===== config.mk =====
export PLATFORM = ihp-sg13g2
export DESIGN_NAME = uart_tx_cfg
export DESIGN_NICKNAME = d
export VERILOG_FILES = /design/src/rtl/uart_pkg.sv /design/src/rtl/uart_baud_tick.sv /design/src/rtl/uart_tx_cfg.sv
export SDC_FILE = /design/constraint.sdc
export NUM_CORES = 1
export LEC_CHECK = 0
export ABC_AREA = 0
export ABC_CLOCK_PERIOD_IN_PS = 1600
export CAP_MARGIN = 5
export CORE_MARGIN = 25
export CORE_UTILIZATION = 40
export DETAILED_ROUTE_END_ITERATION = 10
export DONT_BUFFER_PORTS = 1
export GPL_TIMING_DRIVEN = 0
export MAX_ROUTING_LAYER = Metal4
export SLEW_MARGIN = 20
export SYNTH_ARGS = -nofsm -noshare
export SYNTH_HDL_FRONTEND = slang
export SYNTH_SLANG_ARGS = --single-unit

===== constraint.sdc =====
create_clock -name clk -period 1.6 [get_ports clk]
set_input_delay 0.08 -clock clk [delete_from_list [all_inputs] [get_ports clk]]
set_output_delay 0.08 -clock clk [all_outputs]
set_load 0.05 [all_outputs]

===== src/rtl/uart_pkg.sv =====
// ============================================================================
// Module      : uart_pkg
// Description : Shared UART state encoding, parameter legality limits and a
//               counter-width helper.
// Revision    : 1.0 - initial release
// ============================================================================
`default_nettype none

package uart_pkg;

    typedef enum logic [4:0] {
        IDLE   = 5'b00001,
        START  = 5'b00010,
        DATA   = 5'b00100,
        PARITY = 5'b01000,
        STOP   = 5'b10000
    } state_t;

    localparam int CLKS_PER_BIT_MIN = 1;
    localparam int CLKS_PER_BIT_MAX = 65535;
    localparam int DATA_BITS_MIN    = 5;
    localparam int DATA_BITS_MAX    = 9;
    localparam int STOP_BITS_MIN    = 1;
    localparam int STOP_BITS_MAX    = 2;

    // Width of a down-counter holding values 0..n-1, never narrower than 1.
    function automatic int cnt_width(input int n);
        return (n > 1) ? $clog2(n) : 1;
    endfunction

endpackage

`default_nettype wire


===== src/rtl/uart_baud_tick.sv =====
// ============================================================================
// Module      : uart_baud_tick
// Description : Per-bit down-counter; tick marks the last cycle of a bit period
//               and the counter reloads on tick or on an explicit reload.
// Revision    : 1.0 - initial release
// ============================================================================
`default_nettype none

module uart_baud_tick
    import uart_pkg::*;
#(
    parameter int CLKS_PER_BIT = 2
) (
    input  logic clk,
    input  logic rst,
    input  logic reload,
    output logic tick
);

    localparam int                c_cnt_w  = cnt_width(CLKS_PER_BIT);
    localparam logic [c_cnt_w-1:0] c_reload = c_cnt_w'(CLKS_PER_BIT - 1);

    logic [c_cnt_w-1:0] cnt_q;
    logic [c_cnt_w-1:0] cnt_d;

    assign tick = (cnt_q == '0);

    always_comb begin
        cnt_d = cnt_q - c_cnt_w'(1);
        if (reload || tick) begin
            cnt_d = c_reload;
        end
    end

    always_ff @(posedge clk or posedge rst) begin
        if (rst) begin
            cnt_q <= '0;
        end else begin
            cnt_q <= cnt_d;
        end
    end

endmodule

`default_nettype wire


===== src/rtl/uart_tx_cfg.sv =====
// ============================================================================
// Module      : uart_tx_cfg
// Description : Configurable UART transmitter (start, LSB-first data, optional
//               parity, 1-2 stop bits). Parity is built only when the macro
//               UART_TX_PARITY_EN is defined.
// Revision    : 1.0 - initial release
// ============================================================================
`default_nettype none

module uart_tx_cfg
    import uart_pkg::*;
#(
    parameter int CLKS_PER_BIT = 2,
    parameter int DATA_BITS    = 8,
    parameter int STOP_BITS    = 1,
    parameter int PARITY_ODD   = 0
) (
    input  logic                 clk,
    input  logic                 rst,
    input  logic                 send,
    input  logic [DATA_BITS-1:0] data,
    output logic                 tx,
    output logic                 busy,
    output logic                 tx_done
);

    localparam int                 c_bit_w     = cnt_width(DATA_BITS);
    localparam logic [c_bit_w-1:0] c_last_data = c_bit_w'(DATA_BITS - 1);
    localparam logic [c_bit_w-1:0] c_last_stop = c_bit_w'(STOP_BITS - 1);

    generate
        if (CLKS_PER_BIT < CLKS_PER_BIT_MIN || CLKS_PER_BIT > CLKS_PER_BIT_MAX ||
            DATA_BITS < DATA_BITS_MIN || DATA_BITS > DATA_BITS_MAX ||
            STOP_BITS < STOP_BITS_MIN || STOP_BITS > STOP_BITS_MAX ||
            PARITY_ODD < 0 || PARITY_ODD > 1) begin : g_bad_params
            $error("uart_tx_cfg: parameter out of legal range");
        end
    endgenerate

    state_t               state_q, state_d;
    state_t               state;
    logic [DATA_BITS-1:0] shift_q, shift_d;
    logic [c_bit_w-1:0]   bit_cnt_q, bit_cnt_d;
    logic                 tick;
`ifdef UART_TX_PARITY_EN
    logic                 parity_q, parity_d;
`endif

    assign state = state_q;
    assign busy  = (state != IDLE);

    uart_baud_tick #(
        .CLKS_PER_BIT (CLKS_PER_BIT)
    ) u_baud_tick (
        .clk    (clk),
        .rst    (rst),
        .reload (state_d != state),
        .tick   (tick)
    );

    always_comb begin
        state_d   = state;
        shift_d   = shift_q;
        bit_cnt_d = bit_cnt_q;
`ifdef UART_TX_PARITY_EN
        parity_d  = parity_q;
`endif
        tx        = 1'b1;
        tx_done   = 1'b0;
        case (state)
            IDLE: begin
                if (send) begin
                    shift_d   = data;
                    bit_cnt_d = '0;
`ifdef UART_TX_PARITY_EN
                    parity_d  = (^data) ^ 1'(PARITY_ODD);
`endif
                    state_d   = START;
                end
            end
            START: begin
                tx = 1'b0;
                if (tick) begin
                    state_d = DATA;
                end
            end
            DATA: begin
                tx = shift_q[0];
                if (tick) begin
                    shift_d = shift_q >> 1;
                    if (bit_cnt_q == c_last_data) begin
                        bit_cnt_d = '0;
`ifdef UART_TX_PARITY_EN
                        state_d   = PARITY;
`else
                        state_d   = STOP;
`endif
                    end else begin
                        bit_cnt_d = bit_cnt_q + c_bit_w'(1);
                    end
                end
            end
`ifdef UART_TX_PARITY_EN
            PARITY: begin
                tx = parity_q;
                if (tick) begin
                    state_d = STOP;
                end
            end
`endif
            STOP: begin
                if (tick) begin
                    if (bit_cnt_q == c_last_stop) begin
                        tx_done = 1'b1;
                        state_d = IDLE;
                    end else begin
                        bit_cnt_d = bit_cnt_q + c_bit_w'(1);
                    end
                end
            end
            default: begin
                state_d = IDLE;
            end
        endcase
    end

    always_ff @(posedge clk or posedge rst) begin
        if (rst) begin
            state_q   <= IDLE;
            shift_q   <= '0;
            bit_cnt_q <= '0;
`ifdef UART_TX_PARITY_EN
            parity_q  <= 1'b0;
`endif
        end else begin
            state_q   <= state_d;
            shift_q   <= shift_d;
            bit_cnt_q <= bit_cnt_d;
`ifdef UART_TX_PARITY_EN
            parity_q  <= parity_d;
`endif
        end
    end

endmodule

`default_nettype wire


# --- After elaboration in Yosys (flattened, before gate mapping) ---
# Cells that the tools add are included.
word_totals:
  out_inout_bits: 3
  regBits: 17
  word_cells: 45
classes:
  eq_ne: 11
  n_reduce_logical: 6
  n_addsub: 2
  muxes: 21
  bitwise_logic: 1
op_table:
  columns: ["op", "count"]
  rows:
  - ["5-bit two-way mux", 6]
  - ["5-bit case mux with 4 select lines", 1]
  - ["8-bit two-way mux", 2]
  - ["8-bit case mux with 2 select lines", 1]
  - ["3-bit two-way mux", 5]
  - ["3-bit case mux with 3 select lines", 1]
  - ["2-bit != test (second input constant)", 4]
  - ["5-bit by 1-bit equality test with 1-bit output (second input constant)", 1]
  - ["5-bit by 2-bit equality test with 1-bit output (second input constant)", 1]
  - ["5-bit by 3-bit equality test with 1-bit output (second input constant)", 1]
  - ["5-bit equality test (second input constant)", 1]
  - ["5-bit by 1-bit != test with 1-bit output (second input constant)", 1]
  - ["5-bit != test", 1]
  - ["5-bit AND reduction", 1]
  - ["1-bit two-way mux", 4]
  - ["3-bit by 1-bit adder with 3-bit output (second input constant)", 1]
  - ["3-bit equality test (second input constant)", 1]
  - ["3-bit logical NOT", 1]
  - ["3-bit AND reduction", 1]
  - ["3-bit nonzero test", 1]
  - ["1-bit case mux with 2 select lines", 1]
  - ["2-bit nonzero test", 1]
  - ["1-bit logical OR", 1]
  - ["1-bit inverter", 1]
  - ["1-bit subtractor (second input constant)", 1]

# --- Logic depth before layout (Yosys ltp) ---
# Gate-level depths: netlist of run 1.
logic_depth:
  word_depth: 7
  ltp_mapped: 6

# --- Cells and area by module ---
# Synthesis of run 1 repeated with hierarchy kept, for this count alone.
unflattened:
  hier_cells: 102
  area_unflattened_um2: 1763.4
by_module_without_submodules:
  columns: ["module", "area_per_inst_um2", "cells_per_inst", "instances"]
  rows:
  - ["uart_tx_cfg", 1694.5, 98, 1]
  - ["uart_baud_tick", 68.9, 4, 1]

# --- Worst setup path after synthesis of run 1 ---
# No wires, ideal clock.
synth_timing:
  kind: "reg2reg"
  start: "register state_q[0] (netlist: state[0])"
  end: "register state_q[0] (netlist: state[0])"
  stages_incl_launch_ff: 6
  setup_slack_ns: 0.564
  required_ns: 1.468
  t_arrival_ns: 0.904
  setup_ns: 0.132
  path_cell_list: "dfrbpq_1 > buf_16 > nand3b_1 > or4_1 > nor2_2 > nor3_1"
synth_via:
  elab_chain_cells: 3
synth_lines:
  columns: ["element", "line_no", "rtl"]
  rows:
  - ["start, declared", "uart_tx_cfg.sv:40", "state_t state_q, state_d;"]
  - ["start signal, assigned", "uart_tx_cfg.sv:136", "state_q <= state_d;"]
  - ["5-bit two-way mux, on equally long branches", "uart_tx_cfg.sv:113, uart_tx_cfg.sv:91", null]
  - ["5-bit two-way mux, on equally long branches", "uart_tx_cfg.sv:112, uart_tx_cfg.sv:89", null]
  - ["5-bit case mux with 4 select lines *", "uart_tx_cfg.sv:70", "case (state)"]
# Mark *: on every way between the ends. The rest lies on a longest branch, timed or not.
# A chain may end at the register's enable or synchronous reset.

# --- Final worst setup path of run 1 ---
layout_timing:
  start: "register state_q[4] (netlist: state[4])"
  end: "output tx_done"
layout_via:
  elab_chain_cells: 2
layout_lines:
  columns: ["element", "line_no", "rtl"]
  rows:
  - ["5-bit equality test", "uart_tx_cfg.sv:70", null]
  - ["1-bit two-way mux", "uart_tx_cfg.sv:70", null]
  - ["end, declared", "uart_tx_cfg.sv:24", "output logic tx_done"]
# No other way between the ends.

==> flow_summary_export.csv, run 1 <==
group,metric,value,unit
logic_synthesis,synth_cells,104,
critical_path,cp_data_required_time,1.52,ns
critical_path,r2r-end,"state[0]$_DFF_PP1_",
placement,place_congestion,0.572,
power,leakage,155,nW
layout,regArea,784,sq um
detailed_routing,avgViaCountPerCell,6.04,
layout,final_cell_mix,"dfrbpq_1 (16), mux2_1 (15), inv_1 (10), buf_1 (8), o21ai_1 (7)",
logic_synthesis,ys_warn_count,1,
clock_tree,ctsResizeCount,0,
critical_path,rrSetupSlack,0.29,ns
floorplan,n_tap_cell,0,
power,peakVddDrop,1.95,mV
critical_path,critical_path_class,"reg -> out",
global_route,grt_usage,4.56,%
worst_hold_path,min_path_type,"in -> async",
logic_synthesis,yosysSeqAreaShare,44.0,%
timing,rsz0062_at_grt,"false",
logic_synthesis,synth-seq-cells,16,
logic_synthesis,synth_xor_area_share,1.63,%
timing,fmax,736,MHz
timing,fin_crit,1.36,ns
detailed_routing,drt-initial-drc-count,34,
run,maxCapViolations,0,
critical_path,cp-end-kind,"output pin",
timing,slew_viol_final,0,
clock_tree,cts_buffers,5,
logic_synthesis,muxShareOfSynthArea,15.3,%
floorplan,die_w,117,um
floorplan,fp.dieH,117,um
layout,mostFrequentLayoutCell,"dfrbpq_1",
layout,drive_gt1_share,12.7,%
placement,dp_cells,112,
logic_synthesis,syn-num-nets,115,
clock_tree,cts_tree,"done",
clock_tree,cts_max_level,2,
detailed_routing,post_drt_wl_per_cell,24.6,um
detailed_routing,dr.pass1.iters,4,
logic_synthesis,syn_area_per_cell,17.1,sq um
timing,whs,0.0654,ns
layout,multi_input_area,840,sq um
global_route,grt_max_degree,9,
logic_synthesis,synth_compound_area_share,8.65,%
floorplan,dieArea,13600,sq um
timing,maxSlewHeadroom,90.1,%
critical_path,startpoint_type,"flip-flop",
detailed_routing,drc,0,
logic_synthesis,netlist_area,1780,sq um
timing,drv_fanout,0,
clock_tree,clock-sinks,16,
timing,finalCritPeriodShare,84.9,%
floorplan,core,4260,sq um
timing,setup_viol_count_final,0,
clock_tree,root_buffer,"buf_2",
placement,preCtsSetupSlack,0.296,ns
timing,setup_slack,0.242,ns
logic_synthesis,synth_comb_area_leader,"simple AND/OR/NAND/NOR gates",
timing,tns,0,ns
clock_tree,clock_latency,0.19,ns
floorplan,io_pins,14,
timing,worst_pin_slew,0.248,ns
critical_path,r2r_start,"state[4]$_DFF_PP0_",
layout,final_cells,118,
global_route,grt_pass1_vias,789,
layout,diodes,0,
logic_synthesis,synthSimpleGateAreaFrac,21.6,%
global_route,overflow,0,
timing,clock_skew,0.00916,ns
global_route,grt_pass1_wl,4920,um
critical_path,reg2reg_depth,6,
placement,placed_area,1840,sq um
critical_path,worst_ep_arrival_time,1.28,ns
detailed_routing,antenna_left,0,
floorplan,rows,17,
clock_tree,cts_setup_buffers,0,
layout,fill_cells,266,
critical_path,crit_fanout,8,
clock_tree,cts_max_path_buffers,2,
clock_tree,clk_pin_slew_worst_paths,0.06,ns
detailed_routing,drt_wl_total,2910,um
placement,hpwl,2210,um
timing,hold_viol_final,0,
layout,fin_area,1900,sq um
global_route,antenna_found_initial,0,
status,status,"completed",
logic_synthesis,yosysUniqueCellTypes,27,
layout,area_growth,6.72,%
detailed_routing,num_vias,713,
placement,port_buffers,0,
layout,nNetsFinal,131,
power,power_density,735,nW/um^2
floorplan,start_util,41.9,%
-- how the worst max path moves through the flow --
| stage | from | endpoint | slack, ns |
|---|---|---|---|
| final | state[4]$_DFF_PP0_ | tx_done | 0.24 |
| after global routing | state[0]$_DFF_PP1_ | tx_done | 0.12 |
| after CTS | state[0]$_DFF_PP1_ | tx_done | 0.23 |
| after detailed placement | state[0]$_DFF_PP1_ | state[0]$_DFF_PP1_ | 0.30 |
| after global placement | state[2]$_DFF_PP0_ | state[0]$_DFF_PP1_ | 0.48 |
| after floorplan | state[0]$_DFF_PP1_ | state[0]$_DFF_PP1_ | 0.56 |
-- Yosys cell counts, drive strengths merged --
master / n / share of area (%)
xor2: 2 / 1.6
nand2: 5 / 2.2
nor2b: 6 / 3.1
nand3: 6 / 3.1
o21ai: 7 / 3.6
and2: 3 / 1.6
nand3b: 1 / 0.71
nor3: 5 / 2.5
dfrbpq: 16 / 44
or3: 1 / 0.71
nand4: 1 / 0.61
a21o: 1 / 0.71
inv: 10 / 3.1
or4: 1 / 0.81
nand2b: 2 / 1.0
mux2: 15 / 15
or2: 1 / 0.51
nor4: 2 / 1.8
buf: 5 / 5.8
a21oi: 5 / 2.5
a22oi: 3 / 1.8
nor2: 6 / 2.9
-- worst max-delay path, cell delays in order, from the launching register on --
cell	delay, ns
dfrbpq_1	0.18
buf_4	0.09
buf_1	0.18
nand3b_1	0.19
or4_1	0.22
nor2_2	0.22
-- registers in the layout (all words and copies together), names as in the netlist --
name               cells
shift_q                8
state                  4
bit_cnt_q              3
u_baud_tick.cnt_q      1
-- stage by stage --
stage | util [%] | power (W)
final | 44.7 | 0.00140
after global routing | 44.7 | 0.00149
after CTS | 44.3 | 0.00141
after detailed placement | 43.2 | 0.00126
after global placement | 41.9 | 0.00123
after floorplan | - | 0.00118
-- cell type report --
type,count,share of cell area [%]
Buffer,5,5.44
Timing Repair Buffer,9,3.91
Clock buffer,5,2.39
Inverter,10,2.86
Multi-Input combinational cell,73,44.2
Sequential cell,16,41.2
-- kinds of logic (layout without fill, tap and decap cells) --
| logic type | after synthesis | in the layout |
|---|---|---|
| buf+inv | 15 | 29 |
| flops | 16 | 16 |
| compound gates | 16 | 16 |
| xor+xnor | 2 | 2 |
| mux | 15 | 15 |
| simple gates | 40 | 40 |
-- repair_timing --
action / in CTS / in global routing
setup endpoints to repair: 0 / 0
hold buffers: 0 / 1
endpoints found under the hold margin: 0 / 1
-- metal layers --
layer   GRT usage (%)  vias to the layer above  wire, um
Metal1              -                      396         -
Metal2           9.34                      312      1790
Metal3           4.40                        5      1110
Metal4              0                        0        14
Metal5              -                        -         0
-- power breakdown --
group	switching (W)	internal, W
sequential	0.0000512	0.000731
clock	0.0000883	0.0000618
combinational	0.000224	0.000242
total	0.000363	0.00103
No activity file was read; power rests on OpenSTA's default activity.
==> run 2: changes to the inputs <==
--- a/config.mk
+++ b/config.mk
@@ -5,8 +5,8 @@
 export SDC_FILE = /design/constraint.sdc
 export NUM_CORES = 1
 export LEC_CHECK = 0
-export ABC_AREA = 0
-export ABC_CLOCK_PERIOD_IN_PS = 1600
+export ABC_AREA = 1
+export ABC_CLOCK_PERIOD_IN_PS = 1400
 export CAP_MARGIN = 5
 export CORE_MARGIN = 25
 export CORE_UTILIZATION = 40
==> constraint.sdc (replaced) <==
create_clock -name clk -period 1.4 [get_ports clk]
set_input_delay 0.07 -clock clk [delete_from_list [all_inputs] [get_ports clk]]
set_output_delay 0.07 -clock clk [all_outputs]
set_load 0.05 [all_outputs]
==> run 2 against run 1 <==
  * Setup slack lost 0.12 ns
  * Via count grew 4.5%
  * Largest power group unchanged
  * Largest cell class is now registers
  * Critical path depth grew 3
==> flow_summary_export.csv, run 2 <==
group,metric,value,unit
clock_tree,cts_max_level,2,
detailed_routing,dr.pass1.iters,4,
global_route,grt_usage,4.53,%
global_route,grt_pass1_wl,4410,um
logic_synthesis,syn_area_per_cell,14.2,sq um
layout,mostFrequentLayoutCell,"nand2_1",
logic_synthesis,yosysUniqueCellTypes,20,
run,maxCapViolations,0,
status,status,"completed",
critical_path,worst_ep_arrival_time,1.21,ns
placement,place_congestion,0.597,
logic_synthesis,yosysTopAreaCell,"dfrbpq_1",
critical_path,cp-end-kind,"output pin",
placement,port_buffers,0,
critical_path,startpoint_type,"flip-flop",
timing,fin_crit,1.28,ns
layout,area_growth,8.49,%
floorplan,n_tap_cell,0,
floorplan,io_pins,14,
logic_synthesis,netlist_area,1650,sq um
global_route,grt_pass1_vias,741,
floorplan,die_w,114,um
detailed_routing,post_drt_wl_per_cell,21.8,um
clock_tree,root_buffer,"buf_2",
logic_synthesis,yosys.cell_count.top_type,"nand2_1",
layout,diodes,0,
global_route,grt_max_degree,9,
layout,final_cell_mix,"nand2_1 (28), o21ai_1 (20), dfrbpq_1 (14), inv_1 (10), buf_2 (8)",
worst_hold_path,min_path_cells,2,
floorplan,core,3830,sq um
power,power_density,931,nW/um^2
critical_path,slowest_delay,0.21,ns
detailed_routing,avgViaCountPerCell,5.78,
timing,fmax,781,MHz
critical_path,path_cells,"inv_2 > nand2_2 > nor2_2 > buf_8 > buf_2 > buf_2 > buf_4 > a21oi_2",
critical_path,crit_fanout,8,
critical_path,cp_data_required_time,1.33,ns
timing,clock_skew,0.00541,ns
logic_synthesis,ys_warn_count,1,
timing,finalCritPeriodShare,91.5,%
logic_synthesis,yosysSeqAreaShare,47.6,%
critical_path,crit_path_frequent_cell,"buf_2",
layout,drive_gt1_share,19.4,%
global_route,antenna_found_initial,0,
layout,final_cells,129,
placement,preCtsSetupSlack,-0.0123,ns
layout,nNetsFinal,142,
clock_tree,clk_pin_slew_worst_paths,0.05,ns
detailed_routing,drt_wl_total,2810,um
floorplan,start_util,42.9,%
detailed_routing,antenna_left,0,
worst_hold_path,min_path_type,"in -> reg",
floorplan,rows,16,
critical_path,reg2reg_depth,7,
floorplan,fp.dieH,114,um
timing,worst_pin_slew,0.263,ns
critical_path,slowest_stage,"dfrbpq_2",
detailed_routing,num_vias,745,
timing,slew_viol_final,0,
logic_synthesis,synth_cells,116,
critical_path,critical_path_class,"reg -> out",
power,leakage,134,nW
timing,setup_viol_count_final,0,
placement,hpwl,2230,um
logic_synthesis,synth_top_area_share,47.6,%
clock_tree,clock-sinks,16,
logic_synthesis,synth_common_cells,"nand2_1 (28), o21ai_1 (20), dfrbpq_1 (16)",
detailed_routing,drt-initial-drc-count,57,
timing,maxSlewHeadroom,89.5,%
floorplan,dieArea,13000,sq um
clock_tree,cts_buffers,5,
logic_synthesis,synth_area_leaders,"dfrbpq_1 (48%), nand2_1 (12%), o21ai_1 (11%), nand2b_1 (3.9%), nor2_1 (3.5%)",
logic_synthesis,synth-seq-cells,16,
timing,setup_slack,0.119,ns
timing,hold_viol_final,0,
placement,dp_cells,121,
clock_tree,cts_max_path_buffers,2,
clock_tree,cts_tree,"done",
global_route,overflow,0,
logic_synthesis,syn-num-nets,127,
logic_synthesis,synthFlopType,"dfrbpq_1",
timing,drv_fanout,0,
timing,rsz0062_at_grt,"false",
clock_tree,clock_latency,0.18,ns
layout,largest_register,"shift_q",
layout,largest_reg_flops,8,
detailed_routing,drc,0,
power,peakVddDrop,7.60,mV
## run 2: cell families after synthesis
group / after synthesis / share of synthesized area, %
XOR/XNOR: 1 / 0.882
AND/OR/NAND/NOR: 62 / 31.3
flip-flops: 16 / 47.6
AO/OA/AOI/OAI: 23 / 13.0
buffers and inverters: 14 / 7.17
## run 2: per-layer routing
layer	vias to the layer above	part of all wire [%]	GRT usage [%]	wire length (um)
Metal1	408	-	-	-
Metal2	329	54	8.03	1530
Metal3	8	44	5.31	1250
Metal4	0	1.0	0	29
Metal5	-	0	-	0
## run 2: critical path, delay by kind of cell (launching register included)
family | cells | cell delay, ns
buf+inv | 5 | 0.48
flops | 1 | 0.21
compound gates | 1 | 0.17
simple gates | 2 | 0.16
## run 2: worst paths after layout
check,startpoint,to,slack (ns)
setup reg to reg,state[4]$_DFF_PP0_,shift_q[2]$_DFFE_PP0P_,0.14
min in group asynchronous,rst,state[0]$_DFF_PP1_,0.28
setup / recovery,state[1]$_DFF_PP0_,tx,0.12
hold / removal,send,state[1]$_DFF_PP0_,0.02
hold reg to reg,shift_q[3]$_DFFE_PP0P_,shift_q[3]$_DFFE_PP0P_,0.29
max in group asynchronous,rst,bit_cnt_q[0]$_DFFE_PP0P_,1.08
## run 2: timing repair
action / 4_1_cts / 5_1_grt
pin swaps: 1 / 2
endpoints found under the setup margin: 3 / 8
setup buffers: 0 / 2
resized for setup: 3 / 6
hold buffers: 1 / 0
endpoints found under the hold margin: 1 / 0
## run 2: area by class of cell
| cell class | instances | area (sq um) |
|---|---|---|
| Clock buffer | 5 | 45.4 |
| Multi-Input combinational cell | 86 | 757 |
| Buffer | 3 | 56.2 |
| Sequential cell | 16 | 787 |
| Timing Repair Buffer | 8 | 78.0 |
| Inverter | 11 | 61.7 |
| Fill cell | 242 | 2050 |
## run 2: stage by stage
step	cell area (sq um)	util [%]	TNS, ns	hold WS, ns	power (W)
2_1_floorplan	1650	-	0	0.181	0.00135
3_3_place_gp	1650	42.9	0	0.193	0.00143
3_5_place_dp	1680	43.9	-0.0123	0.195	0.00146
4_1_cts	1750	45.7	0	0.0155	0.00163
5_1_grt	1790	46.6	0	0.0164	0.00175
6_report	1790	46.6	0	0.0183	0.00166
## run 2: power by group
group / internal [W] / switching, W
clock network: 0.0000706 / 0.000100
logic: 0.000236 / 0.000335
registers: 0.000851 / 0.0000690
==> run 3: changes to the inputs <==
--- a/config.mk
+++ b/config.mk
@@ -12,8 +12,8 @@
 export CORE_UTILIZATION = 40
 export DETAILED_ROUTE_END_ITERATION = 10
 export DONT_BUFFER_PORTS = 1
-export GPL_TIMING_DRIVEN = 0
 export MAX_ROUTING_LAYER = Metal4
+export RECOVER_POWER = 50
 export SLEW_MARGIN = 20
 export SYNTH_ARGS = -nofsm -noshare
 export SYNTH_HDL_FRONTEND = slang
==> run 3 against run 2 <==
  * Cell area decreased by 4.1%
  * Largest cell class unchanged
  * Die area unchanged
  * Non-clock buffer count decreased by 1
  * Final cell count decreased by 0.78%
  * Sequential power decreased by 0.5%
  * Clock skew about the same
  * Hold slack improved by 0.0025 ns
  * Via count decreased by 0.13%
  * Critical path depth decreased by 3
==> flow_summary_export.csv, run 3 (synthesis gave the netlist of run 2 again) <==
group,metric,value,unit
status,status,"completed",
clock_tree,clock_latency,0.19,ns
timing,maxSlewHeadroom,91.3,%
detailed_routing,avgViaCountPerCell,5.81,
detailed_routing,antenna_left,0,
power,p_comb_share,31.4,%
critical_path,startpoint_type,"flip-flop",
global_route,grt_pass1_vias,767,
floorplan,fp.dieH,114,um
global_route,antenna_found_initial,0,
detailed_routing,num_vias,744,
timing,clock_skew,0.00586,ns
power,power_frac_seq,58.0,%
critical_path,critical_path_class,"reg -> out",
layout,fill_cells,234,
clock_tree,clock-sinks,16,
clock_tree,clk_pin_slew_worst_paths,0.04,ns
clock_tree,cts_max_path_buffers,2,
detailed_routing,post_drt_wl_per_cell,20.7,um
timing,hold_viol_final,0,
power,peakVddDrop,7.86,mV
clock_tree,root_buffer,"buf_2",
detailed_routing,drc,0,
timing,tns,0,ns
layout,largest_reg_flops,8,
timing,setup_viol_count_final,0,
global_route,grt_pass1_wl,4380,um
clock_tree,cts_setup_buffers,0,
power,clkPwrFrac,10.6,%
run,maxCapViolations,0,
layout,finish.utilization,44.7,%
global_route,overflow,0,
timing,rsz0062_at_grt,"false",
power,power_density,920,nW/um^2
floorplan,n_tap_cell,0,
critical_path,crit_fanout,7,
critical_path,worst_ep_arrival_time,1.14,ns
layout,mostFrequentLayoutCell,"nand2_1",
floorplan,core,3830,sq um
detailed_routing,drt-initial-drc-count,31,
clock_tree,ctsResizeCount,0,
floorplan,die_w,114,um
floorplan,rows,16,
layout,diodes,0,
global_route,grt_max_degree,9,
timing,whs,0.0208,ns
clock_tree,cts_tree,"done",
timing,fmax,829,MHz
power,p_sw,0.000472,W
worst_hold_path,min_path_cells,2,
detailed_routing,drt_wl_total,2650,um
floorplan,start_util,42.9,%
timing,fin_crit,1.21,ns
power,leakage,138,nW
critical_path,reg2reg_depth,8,
critical_path,cp_data_required_time,1.33,ns
placement,port_buffers,0,
timing,finalCritPeriodShare,86.2,%
global_route,grt_usage,4.53,%
power,intPower,0.00110,W
floorplan,dieArea,13000,sq um
floorplan,io_pins,14,
timing,slew_viol_final,0,
detailed_routing,dr.pass1.iters,4,
placement,hpwl,2110,um
layout,nNetsFinal,141,
timing,worst_pin_slew,0.218,ns
power,swShare,29.9,%
clock_tree,ctsHoldBuffers,1,
critical_path,cp-end-kind,"output pin",
timing,drv_fanout,0,
layout,area_growth,4.08,%
placement,place_congestion,0.604,
layout,drive_gt1_share,10.2,%
worst_hold_path,min_path_type,"in -> reg",
layout,largest_register,"shift_q",
layout,final_cell_mix,"nand2_1 (28), o21ai_1 (20), dfrbpq_1 (16), inv_1 (10)",
clock_tree,cts_max_level,2,
clock_tree,cts_buffers,5,
[run 3: area by class of cell]
cell class              count  area [sq um]  area share, %
multi-input cells          86           740           43.2
inverters                  11          61.7           3.60
flip-flops and latches     16           784           45.8
repair buffers             10          81.6           4.77
clock buffers               5          45.4           2.65
[run 3: power by group through the flow]
| stage | clock [W] | sequential, W | combinational (W) |
|---|---|---|---|
| after floorplan | 0 | 0.000907 | 0.000442 |
| after global placement | 0 | 0.000925 | 0.000485 |
| after detailed placement | 0 | 0.000924 | 0.000495 |
| after CTS | 0.000175 | 0.000916 | 0.000499 |
| after global routing | 0.000193 | 0.000929 | 0.000560 |
| final | 0.000167 | 0.000915 | 0.000495 |
[run 3: critical path, cell delays in order, from the launching register on]
cell,delay (ns)
dfrbpq_1,0.25
nand2_2,0.10
nor2_2,0.15
buf_1,0.18
a21oi_1,0.09
buf_1,0.19
[run 3: stage by stage]
stage / instances / cell area [sq um] / total power (W) / setup WS [ns]
2_1_floorplan: 116 / 1650 / 0.00135 / 0.233
3_3_place_gp: 122 / 1650 / 0.00141 / 0.374
3_5_place_dp: 122 / 1650 / 0.00142 / 0.356
4_1_cts: 128 / 1720 / 0.00159 / 0.176
5_1_grt: 128 / 1710 / 0.00168 / 0.0667
6_report: 128 / 1710 / 0.00158 / 0.193
[run 3: path summary, 6_finish.rpt]
path | start | end | slack [ns]
worst max-delay path | state[0]$_DFF_PP1_ | tx | 0.19
worst min-delay path | send | state[1]$_DFF_PP0_ | 0.02
worst max register to register | state[4]$_DFF_PP0_ | shift_q[2]$_DFFE_PP0P_ | 0.30
worst min register to register | shift_q[6]$_DFFE_PP0P_ | shift_q[6]$_DFFE_PP0P_ | 0.29
max in group asynchronous | rst | shift_q[0]$_DFFE_PP0P_ | 1.02
min in group asynchronous | rst | shift_q[1]$_DFFE_PP0P_ | 0.11
[run 3: metal layers]
layer / track usage (%) / share of wire, % / wire length [um]
Metal2: 8.29 / 52 / 1370
Metal4: 0 / 2.1 / 55
Metal3: 5.12 / 46 / 1220
Metal5: - / 0 / 0
